`src/rtl/ahb_arbiter_pkg.sv`:
```
// Shared AMBA definitions for the bridge: HTRANS encodings, arbiter states,
// the per-master control payload and small decode helpers.
package ahb_arbiter_pkg;

  localparam int unsigned MAX_MASTERS = 4;
  localparam int unsigned IDX_W       = 2;

  localparam logic [1:0] HTRANS_IDLE   = 2'b00;
  localparam logic [1:0] HTRANS_BUSY   = 2'b01;
  localparam logic [1:0] HTRANS_NONSEQ = 2'b10;
  localparam logic [1:0] HTRANS_SEQ    = 2'b11;

  localparam logic [1:0] ST_PARK   = 2'd0;
  localparam logic [1:0] ST_OWNED  = 2'd1;
  localparam logic [1:0] ST_LOCKED = 2'd2;

  typedef struct packed {
    logic [1:0] htrans;
    logic       hwrite;
    logic [2:0] hsize;
  } ahb_ctrl_t;

  // Index of the set bit in a one-hot vector (0 when empty).
  function automatic logic [IDX_W-1:0] onehot_to_idx(input logic [MAX_MASTERS-1:0] oh);
    logic [IDX_W-1:0] idx;
    idx = '0;
    for (int i = 0; i < int'(MAX_MASTERS); i++) begin
      if (oh[i]) idx = IDX_W'(i);
    end
    return idx;
  endfunction

  // SEQ and BUSY mean the owner is inside a burst and must keep the bus.
  function automatic logic is_burst_cont(input logic [1:0] t);
    logic r;
    r = 1'b0;
    case (t)
      HTRANS_SEQ, HTRANS_BUSY:   r = 1'b1;
      HTRANS_IDLE, HTRANS_NONSEQ: r = 1'b0;
      default:                    r = 1'b0;
    endcase
    return r;
  endfunction

endpackage

```
`src/rtl/rr_pick.sv`:
```
// Round-robin requester search: starts after the last owner and wraps.
module rr_pick
  import ahb_arbiter_pkg::*;
#(
  parameter int unsigned NUM_MASTERS = 3
) (
  input  logic [NUM_MASTERS-1:0] req,
  input  logic [IDX_W-1:0]       last,
  output logic [NUM_MASTERS-1:0] winner
);

  logic             found;
  logic [IDX_W-1:0] idx;

  always_comb begin
    winner = '0;
    found  = 1'b0;
    idx    = '0;
    for (int i = 1; i <= int'(NUM_MASTERS); i++) begin
      idx = IDX_W'((int'(last) + i) % int'(NUM_MASTERS));
      if (!found && req[idx]) begin
        winner[idx] = 1'b1;
        found       = 1'b1;
      end
    end
  end

endmodule

```
`src/rtl/ahb_arbiter.sv`:
```
// AHB multi-master arbiter and address/write-data mux in front of one bridge
// slave port; round-robin with burst, lock and hold-limit handling.
module ahb_arbiter
  import ahb_arbiter_pkg::*;
#(
  parameter int unsigned NUM_MASTERS = 3,
  parameter int unsigned ADDR_WIDTH  = 32,
  parameter int unsigned DATA_WIDTH  = 32,
  parameter int unsigned MAX_HOLD    = 16
) (
  input  logic                              HCLK,
  input  logic                              HRESETn,
  input  logic [NUM_MASTERS-1:0]            HBUSREQ,
  input  logic [NUM_MASTERS-1:0]            HLOCK,
  input  logic [NUM_MASTERS*ADDR_WIDTH-1:0] HADDR_M,
  input  logic [NUM_MASTERS*2-1:0]          HTRANS_M,
  input  logic [NUM_MASTERS-1:0]            HWRITE_M,
  input  logic [NUM_MASTERS*3-1:0]          HSIZE_M,
  input  logic [NUM_MASTERS*DATA_WIDTH-1:0] HWDATA_M,
  input  logic                              HREADY,
  output logic [NUM_MASTERS-1:0]            HGRANT,
  output logic [1:0]                        HMASTER,
  output logic                              HMASTLOCK,
  output logic [ADDR_WIDTH-1:0]             HADDR,
  output logic [1:0]                        HTRANS,
  output logic                              HWRITE,
  output logic [2:0]                        HSIZE,
  output logic [DATA_WIDTH-1:0]             HWDATA
);

  localparam int unsigned HOLD_W = $clog2(MAX_HOLD + 1);

  logic [1:0]             state_q, state_d;
  logic [NUM_MASTERS-1:0] grant_q, grant_d;
  logic [IDX_W-1:0]       hmaster_q, hmaster_d;
  logic [IDX_W-1:0]       last_q, last_d;
  logic [IDX_W-1:0]       data_owner_q;
  logic                   mastlock_q, mastlock_d;
  logic [HOLD_W-1:0]      hold_q, hold_d;

  logic [ADDR_WIDTH-1:0]  addr_m  [NUM_MASTERS];
  ahb_ctrl_t              ctrl_m  [NUM_MASTERS];
  logic [DATA_WIDTH-1:0]  wdata_m [NUM_MASTERS];

  logic [NUM_MASTERS-1:0] winner_c;
  logic [IDX_W-1:0]       winner_idx_c;
  logic [HOLD_W-1:0]      beat_cnt_c;
  logic                   hold_limit_c;
  logic                   burst_cont_c;
  logic                   owner_req_c;
  logic                   owner_lock_c;
  logic                   other_req_c;
  logic                   any_req_c;
  logic                   rearb_c;
  ahb_ctrl_t              sel_ctrl_c;

  // Split the packed per-master buses into indexable arrays.
  for (genvar m = 0; m < NUM_MASTERS; m++) begin : g_unpack
    assign addr_m[m]  = HADDR_M[m*ADDR_WIDTH +: ADDR_WIDTH];
    assign ctrl_m[m]  = {HTRANS_M[m*2 +: 2], HWRITE_M[m], HSIZE_M[m*3 +: 3]};
    assign wdata_m[m] = HWDATA_M[m*DATA_WIDTH +: DATA_WIDTH];
  end

  rr_pick #(
    .NUM_MASTERS (NUM_MASTERS)
  ) u_rr_pick (
    .req    (HBUSREQ),
    .last   (last_q),
    .winner (winner_c)
  );

  assign winner_idx_c = onehot_to_idx(MAX_MASTERS'(winner_c));
  assign burst_cont_c = is_burst_cont(ctrl_m[hmaster_q].htrans);
  assign owner_req_c  = HBUSREQ[hmaster_q];
  assign owner_lock_c = HLOCK[hmaster_q];
  assign other_req_c  = |(HBUSREQ & ~grant_q);
  assign any_req_c    = |HBUSREQ;

  // Beats including the one completing at this edge, saturating at MAX_HOLD.
  assign beat_cnt_c   = (hold_q == HOLD_W'(MAX_HOLD)) ? hold_q : hold_q + HOLD_W'(1);
  assign hold_limit_c = (beat_cnt_c == HOLD_W'(MAX_HOLD));

  always_ff @(posedge HCLK or negedge HRESETn) begin
    if (!HRESETn) begin
      state_q      <= ST_PARK;
      grant_q      <= NUM_MASTERS'(1);
      hmaster_q    <= '0;
      last_q       <= IDX_W'(NUM_MASTERS - 1);
      data_owner_q <= '0;
      mastlock_q   <= 1'b0;
      hold_q       <= '0;
    end else begin
      state_q    <= state_d;
      grant_q    <= grant_d;
      hmaster_q  <= hmaster_d;
      last_q     <= last_d;
      mastlock_q <= mastlock_d;
      hold_q     <= hold_d;
      if (HREADY) data_owner_q <= hmaster_q;
    end
  end

  // Next-state and arbitration decision; everything holds while HREADY=0.
  always_comb begin
    state_d    = state_q;
    grant_d    = grant_q;
    hmaster_d  = hmaster_q;
    last_d     = last_q;
    mastlock_d = mastlock_q;
    hold_d     = hold_q;
    rearb_c    = 1'b0;
    if (HREADY) begin
      case (state_q)
        ST_PARK:   rearb_c = 1'b1;
        ST_OWNED:  rearb_c = (hold_limit_c && other_req_c) || !(burst_cont_c || owner_req_c);
        ST_LOCKED: rearb_c = !(owner_lock_c || burst_cont_c);
        default:   rearb_c = 1'b1;
      endcase
      if (rearb_c) begin
        if (any_req_c) begin
          grant_d    = winner_c;
          hmaster_d  = winner_idx_c;
          last_d     = winner_idx_c;
          mastlock_d = |(HLOCK & winner_c);
          state_d    = (|(HLOCK & winner_c)) ? ST_LOCKED : ST_OWNED;
        end else begin
          grant_d    = NUM_MASTERS'(1);
          hmaster_d  = '0;
          mastlock_d = 1'b0;
          state_d    = ST_PARK;
        end
      end
      if (state_q == ST_PARK || state_d == ST_PARK || hmaster_d != hmaster_q) begin
        hold_d = '0;
      end else begin
        hold_d = beat_cnt_c;
      end
    end
  end

  // Parked bus shows IDLE unless master 0 is actually requesting.
  always_comb begin
    sel_ctrl_c = ctrl_m[hmaster_q];
    if (state_q == ST_PARK && !HBUSREQ[0]) sel_ctrl_c.htrans = HTRANS_IDLE;
  end

  assign HGRANT    = grant_q;
  assign HMASTER   = hmaster_q;
  assign HMASTLOCK = mastlock_q;
  assign HADDR     = addr_m[hmaster_q];
  assign HTRANS    = sel_ctrl_c.htrans;
  assign HWRITE    = sel_ctrl_c.hwrite;
  assign HSIZE     = sel_ctrl_c.hsize;
  assign HWDATA    = wdata_m[data_owner_q];

endmodule

```
`config.mk`:
```
export PLATFORM = ihp-sg13g2
export DESIGN_NAME = ahb_arbiter
export DESIGN_NICKNAME = d
export VERILOG_FILES = /design/src/rtl/ahb_arbiter_pkg.sv /design/src/rtl/rr_pick.sv /design/src/rtl/ahb_arbiter.sv
export SDC_FILE = /design/constraint.sdc
export NUM_CORES = 1
export LEC_CHECK = 0
export ABC_CLOCK_PERIOD_IN_PS = 1500
export BUFFER_PORTS_ARGS = -buffer_cell sg13g2_buf_2
export CORE_ASPECT_RATIO = 1.75
export CORE_UTILIZATION = 40
export DETAILED_ROUTE_END_ITERATION = 6
export MAX_ROUTING_LAYER = Metal4
export PLACE_DENSITY = 0.84
export SYNTH_ARGS = -nofsm -noshare
export SYNTH_HDL_FRONTEND = slang
export SYNTH_SLANG_ARGS = --single-unit
```
`constraint.sdc`:
```
create_clock -name HCLK -period 1.5 [get_ports HCLK]
set_clock_uncertainty 0.1 [all_clocks]
set_input_delay 0.075 -clock HCLK [delete_from_list [all_inputs] [get_ports HCLK]]
set_output_delay 0.075 -clock HCLK [all_outputs]
set_load 0.05 [all_outputs]
```
# Yosys cells after proc, flatten, opt, wreduce, memory -nomap -nowiden
# Index checks and enable logic that the tools add are counted.
dict set report totals {
  input_bits 219
  output_inout_bits 76
  regBits 17
  word_cells 112
}
dict set report classes {
  div 3
  bitwise 7
  n_eq_ne 8
  n_reduce_logical 27
  n_lt_le_gt_ge 9
  n_mux 47
  add_sub_neg 4
}
# cell n
set op_table {}
lappend op_table {{32-bit binary-select mux with 2-bit select} 2}
lappend op_table {{32-bit two-way mux} 4}
lappend op_table {{32-bit by 3-bit modulo with 32-bit output (second input constant)} 3}
lappend op_table {{2-bit two-way mux} 9}
lappend op_table {{1-bit two-way mux} 13}
lappend op_table {{6-bit binary-select mux with 2-bit select} 1}
lappend op_table {{2-bit by 3-bit < comparator with 1-bit output (second input constant)} 4}
lappend op_table {{3-bit two-way mux} 4}
lappend op_table {{6-bit two-way mux} 2}
lappend op_table {{1-bit binary-select mux with 2-bit select} 5}
lappend op_table {{5-bit equality test (second input constant)} 2}
lappend op_table {{5-bit two-way mux} 2}
lappend op_table {{3-bit OR reduction} 3}
lappend op_table {{1-bit logical AND} 7}
lappend op_table {{2-bit by 2-bit adder with 3-bit output (second input constant)} 2}
lappend op_table {{3-bit bitwise AND} 2}
lappend op_table {{1-bit demux with 2-bit select} 3}
lappend op_table {{2-bit equality test (second input constant)} 3}
lappend op_table {{2-bit by 1-bit >= comparator with 1-bit output (second input constant)} 3}
lappend op_table {{3-bit >= comparator (second input constant)} 2}
lappend op_table {{2-bit logical NOT} 3}
lappend op_table {{2-bit inverter with 3-bit output} 2}
lappend op_table {{3-bit bitwise OR} 2}
lappend op_table {{5-bit by 1-bit adder with 5-bit output (second input constant)} 1}
lappend op_table {{other kinds (10)} 21}

# Longest topological paths before layout
# Gate-level depths: netlist of the first run.
dict set report logic_depth {
  ltp_word 21
  mapped_depth 8
  depth_no_buf 6
}

# Hierarchy
# A second synthesis of the first run with hierarchy kept.
dict set report hier_totals {
  cells_unflattened 439
  hier_area_um2 4655.6
}
# module instances seq_area_each_um2 cells_per_inst area_each_um2
set modules_own_cells {}
lappend modules_own_cells {ahb_arbiter 1 783.8 426 4545.0}
lappend modules_own_cells {rr_pick 1 0.0 13 110.7}

# Worst setup path after synthesis of the first run
# No wires, ideal clock.
dict set report synth_path {
  kind {register to output}
  from {reg, netlist name HGRANT[1]}
  to {out HADDR[12]}
  path_stages_with_launch 7
  n_path_buf 3
  slack_ns -0.008
  t_arrival_ns 1.333
  t_required_ns 1.325
  cell_sequence {dfrbpq_1 buf_8 buf_1 buf_1 and2_1 a21oi_1 o21ai_1}
}
# item line_no
set synth_rtl {}
lappend synth_rtl {{end: declaration} ahb_arbiter.sv:24} ;# output logic [ADDR_WIDTH-1:0] HADDR,

==> out/metrics.csv, run 1 <==
stage,metric,value,unit
drt,first_iter_violations,294,
logic_synthesis,yosysTopAreaCellShare,15.7,%
logic_synthesis,synthTopCellsByArea,"dfrbpq_1 16%, o21ai_1 15%, a21oi_1 15%",
global_route,grt_util_all_layers,17.5,%
pwr,powerDensity,858,nW/um2
drt,drc,0,
floorplanning,core-area,11300,um2
min_path,holdPathEnd,hold_q[0],
cells_and_area,diodes,0,
global_route,grt_max_degree,9,
placed_design,port_buffers,294,
min_path,hold_path_depth,4,
sta,tightest_slew,0.378,ns
cells_and_area,fin_nets,965,
clocking,cts_root_buf,buf_8,
placed_design,hpwl,17.9,mm
clocking,cts_buffer_depth,2,
pwr,power.leakage,293,nW
worst_setup_path,arrival,1.24,ns
logic_synthesis,netlist_area,4680,um2
drt,drt_wl_total,20.0,mm
logic_synthesis,synth.yosys.seq_area_share,15.7,%
logic_synthesis,synth.distinct_cells,35,
worst_setup_path,crit_fanout,8,
sta,period_needed,1.42,ns
min_path,hp-start,HREADY,
clocking,clk_transition_reported_paths,0.02,ns
drt,post_drt_via_cell_ratio,5.63,
drt,via_count,4207,
pwr,vdd_ir_drop_max,10.4,mV
logic_synthesis,synth_most_common_cell,o21ai_1,
drt,ant_nets,0,
floorplanning,die_w,117,um
clocking,cts_tree,built,
logic_synthesis,yosysWarnings,1,
logic_synthesis,yosys.area.top_type,dfrbpq_1,
sta,final_hold_viol_count,0,
worst_setup_path,reg2reg_from,hold_q[2],
logic_synthesis,postSynthCellCount,436,
outcome,outcome,completed,
worst_setup_path,r2r_end,HGRANT[1],
clocking,cts_made_buffers,5,
drt,firstDrtPassIters,5,
floorplanning,die-area,20800,um2
floorplanning,n_tap_cell,0,
sta,slew_viol_final,0,
clocking,cts_hold_buf,0,
logic_synthesis,syn_nets,655,
global_route,grt_first_pass_wirelength,28.7,mm
logic_synthesis,avgSynthCellArea,10.7,um2
global_route,antenna_found_initial,0,
logic_synthesis,netlist_top_cells_count,"80 x o21ai_1, 77 x a21oi_1, 74 x nand2_1",
worst_setup_path,cp-start-kind,flip-flop,
sta,slew_headroom,84.9,%
floorplanning,io_pins,295,
cells_and_area,drive_gt1_share,44.0,%
min_path,hp-class,input pin to flip-flop,
global_route,first_global_vias,3886,
floorplanning,initial_core_util,41.3,%
sta,finalSetupViolations,0,
worst_setup_path,reg2reg_slack,0.11,ns
worst_setup_path,critPathKind,flip-flop to output pin,
worst_setup_path,cp.required,1.32,ns
sta,rsz0062_at_grt,yes,
pwr,total_power,6.39,mW
job,maxCapViolations,0,
sta,max_clock_freq,705,MHz
worst_setup_path,end_kind,output pin,
cells_and_area,area_delta_synth_final,59.1,%
sta,hold_ws,0.0729,ns
floorplanning,die-height,178,um
floorplanning,rows,37,
logic_synthesis,synth_flop_cell,dfrbpq_1,
placed_design,gp_congestion,0.861,
logic_synthesis,ys_ff_latch,15,
drt,avgRoutedWirePerCell,26.8,um
clocking,htreeDepth,2,
clocking,insertion_delay,0.14,ns
global_route,grt_overflow,0,
worst_setup_path,worstRegToRegCells,7,
sta,drv_fanout,0,
clocking,clkSinkCount,15,
sta,period_share,94.6,%
==> through the flow <==
step	TNS, ns	cell area [um2]	worst slack [ns]	cells	utilization (%)
floorplan	0	4690	0.0860	436	-
global placement	0	7260	0.151	738	64.0
detailed placement	0	7260	0.0935	738	64.0
CTS	0	7410	0.0119	746	65.3
global route	-0.0211	7450	-0.0211	747	65.7
finish	0	7450	0.0809	747	65.7
==> worst max-delay path: stages, from the launching register on <==
cell	delay [ns]
dfrbpq_2	0.24
buf_2	0.13
buf_1	0.16
buf_2	0.15
and2_1	0.10
a21oi_1	0.04
o21ai_1	0.11
buf_2	0.17
==> layout make-up <==
cell class,instances,area [um2]
clock buffer,7,132
fill,662,3890
clock inverter,1,5.44
inverter,8,65.3
sequential,15,738
timing repair buffer,348,3140
multi-input combinational,368,3370
==> cell usage in the layout (no fill, tap or decap), drive strengths merged, types with 2 or more instances in the layout <==
cell type / count
a221oi: 5
nor2b: 39
nand2b: 4
buf: 355
nand3: 2
inv: 9
a21oi: 77
o21ai: 80
dfrbpq: 15
a21o: 5
and2: 41
nor3: 3
a22oi: 5
nand4: 2
or2: 3
mux2: 8
nand2: 74
nor2: 14
==> how the worst max path moves through the flow <==
stage / to / cells past startpoint / start / slack [ns]
2_1_floorplan: HGRANT[1] / 8 / HGRANT[2] / 0.09
3_3_place_gp: HGRANT[1] / 7 / hold_q[2] / 0.15
3_5_place_dp: hold_q[0] / 7 / last_q[0] / 0.09
4_1_cts: HADDR[23] / 7 / HGRANT[2] / 0.01
5_1_grt: HADDR[23] / 7 / HGRANT[1] / -0.02
6_report: HADDR[3] / 7 / HGRANT[1] / 0.08
==> sequential cells by signal (all words and copies together) (netlist names) <==
register and cells:
HGRANT 3, state_q 2, HMASTLOCK 1, last_q 2, hold_q 5, data_owner_q 2
==> repair_timing <==
item,in CTS,in global routing
gates resized for setup,3,12
setup endpoints to repair,3,40
setup buffers,0,1
pin swaps,0,1
==> cells by family after synthesis <==
| kind of cell | after synthesis | synth area share, % |
|---|---|---|
| flip-flops | 15 | 15.7 |
| AND/OR/NAND/NOR | 187 | 33.7 |
| XOR/XNOR | 1 | 0.310 |
| AO/OA/AOI/OAI | 172 | 34.5 |
| multiplexers | 8 | 3.14 |
| buffers and inverters | 53 | 12.7 |
==> layer usage <==
layer / wire [um] / vias up / track usage [%]
Metal3: 8230 / 191 / 17.9
Metal4: 1070 / 0 / 0.0932
Metal2: 10700 / 1908 / 34.3
Metal1: - / 2108 / -
Metal5: 0 / - / -
==> where the power goes <==
| group | internal [mW] | switching, mW |
|---|---|---|
| clock network | 0.262 | 0.124 |
| registers | 0.750 | 0.123 |
| logic | 1.62 | 3.52 |
| total | 2.63 | 3.76 |
(Power assumes the default switching activity.)
==> inputs of run 2 (changes only) <==
--- a/config.mk
+++ b/config.mk
@@ -8,10 +8,12 @@
 export ABC_CLOCK_PERIOD_IN_PS = 1500
 export BUFFER_PORTS_ARGS = -buffer_cell sg13g2_buf_2
 export CORE_ASPECT_RATIO = 1.75
+export CORE_MARGIN = 24
 export CORE_UTILIZATION = 40
+export CTS_CLUSTER_DIAMETER = 80
 export DETAILED_ROUTE_END_ITERATION = 6
 export MAX_ROUTING_LAYER = Metal4
-export PLACE_DENSITY = 0.84
+export PLACE_DENSITY_LB_ADDON = 0.15
 export SYNTH_ARGS = -nofsm -noshare
 export SYNTH_HDL_FRONTEND = slang
 export SYNTH_SLANG_ARGS = --single-unit
==> run 2 against run 1 <==
Compared with the run above: critical path depth unchanged; via count about the same; non-clock buffer count increased by 2; routed wire length increased by 11%; worst hold slack got worse by 0.014 ns; clock power decreased by 1%; core utilization decreased by 0.31 points; register-to-register slack got worse by 0.02 ns; total power increased by 0.65%; first-iteration DRC count increased by 33%; critical path type is now flip-flop to flip-flop; largest power group unchanged; highest routed layer unchanged.
==> out/metrics.csv, run 2 (same netlist as run 1, synthesis figures left out) <==
stage,metric,value,unit,change
outcome,outcome,completed,,unchanged
drt,post_drt_via_cell_ratio,5.61,,was 5.63
drt,via_count,4203,,was 4207
worst_setup_path,end_kind,flip-flop,,was output pin
cells_and_area,area_delta_synth_final,59.3,%,was 59.1%
worst_setup_path,max_stage_delay,0.23,ns,was 0.24 ns
pwr,power.leakage,301,nW,was 293 nW
cells_and_area,layout_commonest_cell,buf_2,,unchanged
global_route,grt_max_degree,9,,unchanged
pwr,clkPwrFrac,5.9,%,was 6.0%
sta,rsz0062_at_grt,no,,was yes
worst_setup_path,critPathBufInv,1,,was 4
worst_setup_path,cp-start-kind,flip-flop,,unchanged
cells_and_area,regMostFlops,hold_q,,unchanged
sta,drv_fanout,0,,unchanged
global_route,grt_util_all_layers,16.0,%,was 17.5%
drt,wl_metal2,11.3,mm,was 10.7 mm
placed_design,hpwl,20.2,mm,was 17.9 mm
floorplanning,initial_core_util,41.0,%,was 41.3%
clocking,cts_tree,built,,unchanged
worst_setup_path,arrival,1.33,ns,was 1.24 ns
worst_setup_path,cp_cell_sequence,"nand4_1, or2_1, a21o_1, a221oi_1, buf_4, and2_1, a21o_1",,"was buf_2, buf_1, buf_2, and2_1, a21oi_1, o21ai_1, buf_2"
sta,max_clock_freq,710,MHz,was 705 MHz
sta,slew_viol_final,0,,unchanged
drt,dr_wl_metal3,9.80,mm,was 8.23 mm
clocking,cts_made_buffers,5,,unchanged
worst_setup_path,crit_cells,7,,unchanged
clocking,cts_buffer_depth,2,,unchanged
drt,drt_wl_total,22.1,mm,was 20.0 mm
global_route,first_global_vias,3945,,was 3886
sta,finalSetupViolations,0,,unchanged
placed_design,gp_congestion,0.819,,was 0.861
min_path,hp-class,input pin to flip-flop,,unchanged
pwr,p_comb_share,80.3,%,about the same
clocking,clkSinkCount,15,,unchanged
sta,period_share,93.9,%,was 94.6%
drt,routed.top_layer,Metal4,,unchanged
floorplanning,rows,37,,unchanged
clocking,htreeDepth,2,,unchanged
floorplanning,n_tap_cell,0,,unchanged
drt,drc,0,,unchanged
drt,wl_metal4,1.06,mm,was 1.07 mm
pwr,seq_power_share,13.7,%,about the same
drt,first_iter_violations,390,,was 294
clocking,cts_root_buf,buf_8,,unchanged
floorplanning,die_w,130,um,was 117 um
worst_setup_path,critical_path.most_common_cell,a21o_1,,was buf_2
job,maxCapViolations,0,,unchanged
global_route,grt_overflow,0,,unchanged
drt,avgRoutedWirePerCell,29.6,um,was 26.8 um
min_path,hold_path_depth,2,,was 4
cells_and_area,diodes,0,,unchanged
cells_and_area,design_area,7460,um2,was 7450 um2
cells_and_area,largest_reg_flops,5,,unchanged
cells_and_area,mostFrequentLayoutCells,"304 x buf_2, 80 x o21ai_1, 77 x a21oi_1",,"was 306 x buf_2, 80 x o21ai_1, 77 x a21oi_1"
worst_setup_path,cp_slowest_cell,dfrbpq_1,,was dfrbpq_2
pwr,swShare,59.1,%,was 58.9%
placed_design,place_ws,0.0496,ns,was 0.0935 ns
pwr,p_sw,3.80,mW,was 3.76 mW
placed_design,port_buffers,294,,unchanged
floorplanning,die-area,24800,um2,was 20800 um2
sta,period_needed,1.41,ns,was 1.42 ns
sta,tns,0,ns,unchanged
cells_and_area,drive_gt1_share,43.9,%,was 44.0%
pwr,vdd_ir_drop_max,8.92,mV,was 10.4 mV
global_route,antenna_found_initial,0,,unchanged
clocking,insertion_delay,0.14,ns,about the same
worst_setup_path,cp_top_family,simple AND/OR/NAND/NOR gates,,was buffers and inverters
sta,fin_ws,0.0915,ns,was 0.0809 ns
worst_setup_path,worstRegToRegCells,7,,unchanged
drt,ant_nets,0,,unchanged
drt,firstDrtPassIters,5,,unchanged
clocking,clk_transition_reported_paths,0.02,ns,about the same
worst_setup_path,cp.required,1.42,ns,was 1.32 ns
floorplanning,core-area,11400,um2,was 11300 um2
floorplanning,io_pins,295,,unchanged
cells_and_area,fin_nets,967,,was 965
global_route,grt_first_pass_wirelength,31.3,mm,was 28.7 mm
sta,slew_headroom,90.4,%,was 84.9%
floorplanning,die-height,191,um,was 178 um
pwr,power.internal,2.63,mW,about the same
sta,tightest_slew,0.241,ns,was 0.378 ns
clocking,cts_hold_buf,0,,unchanged
worst_setup_path,critPathKind,flip-flop to flip-flop,,was flip-flop to output pin
placed_design,postPlaceCellArea,7250,um2,was 7260 um2
sta,final_hold_viol_count,0,,unchanged
worst_setup_path,crit_fanout,8,,unchanged
pwr,powerDensity,862,nW/um2,was 858 nW/um2
[run 2: cell count changes in the layout (fill, tap and decap cells not counted), sizes merged]
cell	before	now
buf	355	357
[run 2: power by group through the flow]
stage                     registers [mW]  logic, mW  clock network [mW]
final                              0.884       5.17               0.381
after global routing               0.905       5.49               0.403
after CTS                          0.882       5.10               0.385
after detailed placement           0.883       5.08                   0
after global placement             0.875       5.02                   0
after floorplan                    0.866       3.66                   0
[run 2: final timing paths]
kind | to | slack, ns | startpoint
max | last_q[0] | 0.09 | hold_q[3]
min | hold_q[4] | 0.06 | HREADY
max reg2reg | last_q[0] | 0.09 | hold_q[3]
min reg2reg | HMASTLOCK | 0.22 | HMASTLOCK
max in group asynchronous | state_q[0] | 0.90 | HRESETn
min in group asynchronous | state_q[1] | 0.10 | HRESETn
[run 2: metal layers]
layer,vias to the layer above,track usage (%)
Metal2,1925,29.5
Metal5,-,-
Metal1,2113,-
Metal3,165,18.0
Metal4,0,0
[run 2: cell type report]
class / count / area, um2
fill: 642 / 3950
multi-input combinational: 368 / 3360
timing repair buffer: 350 / 3160
sequential: 15 / 738
clock buffer: 7 / 132
inverter: 8 / 65.3
clock inverter: 1 / 5.44
[run 2: repair_timing]
| item | 4_1_cts | 5_1_grt |
|---|---|---|
| resized for setup | 2 | 12 |
| pin swaps | 0 | 2 |
| setup endpoints to repair | 10 | 51 |
| setup buffers | 0 | 4 |
[run 2: worst register-to-register path, stage delays in order (launching register included)]
cell and delay (ns):
dfrbpq_1 0.23, nand4_1 0.17, or2_1 0.14, a21o_1 0.12
a221oi_1 0.17, buf_4 0.17, and2_1 0.11, a21o_1 0.07
[run 2: metrics by stage]
stage / hold WS, ns / power, mW / cells / util (%)
finish: 0.0587 / 6.43 / 749 / 65.4
global route: 0.0696 / 6.80 / 749 / 65.4
CTS: 0.0586 / 6.37 / 745 / 64.8
detailed placement: 0.205 / 5.97 / 737 / 63.6
global placement: 0.195 / 5.90 / 737 / 63.6
floorplan: 0.0720 / 4.53 / 436 / -
==> inputs of run 3 (changes only) <==
==> constraint.sdc (replaced) <==
create_clock -name HCLK -period 1.5 [get_ports HCLK]
set_clock_uncertainty 0.1 [all_clocks]
set_input_delay 0.075 -clock HCLK [delete_from_list [all_inputs] [get_ports HCLK]]
set_output_delay 0.075 -clock HCLK [all_outputs]
set_load 0.005 [all_outputs]
==> run 3 against run 2 <==
Compared with the run above: core utilization fell by 0.73 points; sequential cell count unchanged; cell area shrank 1.1%; critical path type unchanged.
==> out/metrics.csv, run 3 (same netlist as run 1, synthesis figures left out) <==
stage,metric,value,unit,change
sta,tns,0,ns,unchanged
worst_setup_path,cp.required,1.42,ns,about the same
cells_and_area,fin_util,64.6,%,was 65.4%
cells_and_area,drive_gt1_share,42.7,%,was 43.9%
drt,first_iter_violations,289,,was 390
worst_setup_path,crit_fanout,8,,unchanged
cells_and_area,diodes,0,,unchanged
clocking,insertion_delay,0.14,ns,about the same
pwr,power.leakage,298,nW,was 301 nW
pwr,p_comb_share,72.5,%,was 80.3%
floorplanning,n_tap_cell,0,,unchanged
clocking,cts_tree,built,,unchanged
placed_design,hpwl,20.3,mm,was 20.2 mm
clocking,cts_made_buffers,5,,unchanged
min_path,hp-class,input pin to asynchronous set/reset pin,,was input pin to flip-flop
floorplanning,io_pins,295,,unchanged
worst_setup_path,end_kind,flip-flop,,unchanged
clocking,clkSinkCount,15,,unchanged
cells_and_area,fin_nets,967,,unchanged
placed_design,port_buffers,294,,unchanged
floorplanning,die-height,191,um,unchanged
pwr,vdd_ir_drop_max,9.27,mV,was 8.92 mV
drt,ant_nets,0,,unchanged
global_route,grt_util_all_layers,16.1,%,was 16.0%
pwr,power.internal,2.50,mW,was 2.63 mW
pwr,seq_power_share,19.4,%,was 13.7%
clocking,clk_transition_reported_paths,0.02,ns,about the same
sta,slew_viol_final,0,,unchanged
floorplanning,die-area,24800,um2,unchanged
sta,slew_headroom,90.4,%,about the same
cells_and_area,layout_commonest_cell,buf_2,,unchanged
floorplanning,rows,37,,unchanged
placed_design,gp_congestion,0.839,,was 0.819
clocking,cts_root_buf,buf_8,,unchanged
job,maxCapViolations,0,,unchanged
sta,finalSetupViolations,0,,unchanged
global_route,first_global_vias,3995,,was 3945
worst_setup_path,reg2reg_slack,0.07,ns,was 0.09 ns
pwr,p_sw,2.00,mW,was 3.80 mW
global_route,grt_overflow,0,,unchanged
floorplanning,initial_core_util,41.0,%,unchanged
cells_and_area,regMostFlops,hold_q,,unchanged
cells_and_area,mostFrequentLayoutCells,"301 x buf_2, 80 x o21ai_1, 77 x a21oi_1",,"was 304 x buf_2, 80 x o21ai_1, 77 x a21oi_1"
cells_and_area,largest_reg_flops,5,,unchanged
sta,period_share,95.4,%,was 93.9%
clocking,htreeDepth,2,,unchanged
worst_setup_path,reg2reg_from,hold_q[1],,was hold_q[3]
worst_setup_path,arrival,1.35,ns,was 1.33 ns
worst_setup_path,worstRegToRegCells,7,,unchanged
sta,final_hold_viol_count,0,,unchanged
global_route,grt_first_pass_wirelength,31.2,mm,was 31.3 mm
pwr,clkPwrFrac,8.1,%,was 5.9%
drt,drt_wl_total,22.2,mm,was 22.1 mm
worst_setup_path,startpoint,hold_q[1],,was hold_q[3]
sta,tightest_slew,0.242,ns,was 0.241 ns
global_route,grt_max_degree,9,,unchanged
drt,post_drt_via_cell_ratio,5.61,,about the same
floorplanning,core-area,11400,um2,unchanged
drt,firstDrtPassIters,4,,was 5
sta,period_needed,1.43,ns,was 1.41 ns
cells_and_area,finalNonFillerCells,747,,was 749
drt,via_count,4189,,was 4203
worst_setup_path,critPathKind,flip-flop to flip-flop,,unchanged
floorplanning,die_w,130,um,unchanged
placed_design,place_inst,740,,was 737
clocking,cts_buffer_depth,2,,unchanged
pwr,powerDensity,610,nW/um2,was 862 nW/um2
sta,max_clock_freq,699,MHz,was 710 MHz
sta,rsz0062_at_grt,no,,unchanged
worst_setup_path,cp-start-kind,flip-flop,,unchanged
global_route,antenna_found_initial,0,,unchanged
pwr,total_power,4.50,mW,was 6.43 mW
drt,avgRoutedWirePerCell,29.8,um,was 29.6 um
worst_setup_path,r2r_end,HGRANT[1],,was last_q[0]
sta,drv_fanout,0,,unchanged
pwr,swShare,44.4,%,was 59.1%
outcome,outcome,completed,,unchanged
drt,drc,0,,unchanged
cells_and_area,area_delta_synth_final,57.5,%,was 59.3%
## run 3: through the flow
| stage | setup WS (ns) | hold WS [ns] | instance area (um2) |
|---|---|---|---|
| 6_report | 0.0696 | 0.0452 | 7380 |
| 5_1_grt | 0.0155 | 0.0362 | 7380 |
| 4_1_cts | 0.0271 | 0.0400 | 7350 |
| 3_5_place_dp | 0.0567 | 0.187 | 7230 |
| 3_3_place_gp | 0.128 | 0.186 | 7230 |
| 2_1_floorplan | 0.179 | 0.0720 | 4680 |
## run 3: how the worst max path moves through the flow
stage,endpoint,slack [ns],depth (start not counted)
floorplan,HGRANT[1],0.18,8
global placement,HGRANT[1],0.13,7
detailed placement,HGRANT[1],0.06,7
CTS,HADDR[23],0.03,7
global route,HGRANT[1],0.02,7
finish,HGRANT[1],0.07,7
## run 3: cell type report
type | instances | area (um2)
repair buffers | 350 | 3090
flip-flops and latches | 15 | 737
inverters | 8 | 65.3
clock buffers | 5 | 118
fillers | 670 | 4040
multi-input cells | 368 | 3360
clock inverters | 1 | 5.44
## run 3: power groups by stage
stage                     Sequential (mW)  Combinational, mW  Clock, mW
final                               0.872               3.26      0.366
after global routing                0.887               3.59      0.392
after CTS                           0.867               3.25      0.371
after detailed placement            0.869               3.23          0
after global placement              0.860               3.19          0
after floorplan                     0.809               1.91          0
## run 3: metal layers
layer / vias to the layer above / wire length [um] / part of all wire, % / global-route usage, %
Metal1: 2111 / - / - / -
Metal2: 1933 / 11800 / 53 / 29.8
Metal3: 145 / 9540 / 43 / 17.6
Metal4: 0 / 930 / 4.2 / 0.278
Metal5: - / 0 / 0 / -
## run 3: repair_timing
action	in CTS	in global routing
hold buffers	0	0
cloned	0	0
gates resized for setup	1	6
setup buffers	0	1
pin swaps	0	1
endpoints found under the setup margin	2	27
## run 3: critical path, cell delays in order, from the launching register on
cell      delay, ns
dfrbpq_1       0.22
nand2b_1       0.13
or4_1          0.17
a21o_1         0.14
a221oi_1       0.18
buf_4          0.18
and2_1         0.11
or2_1          0.08
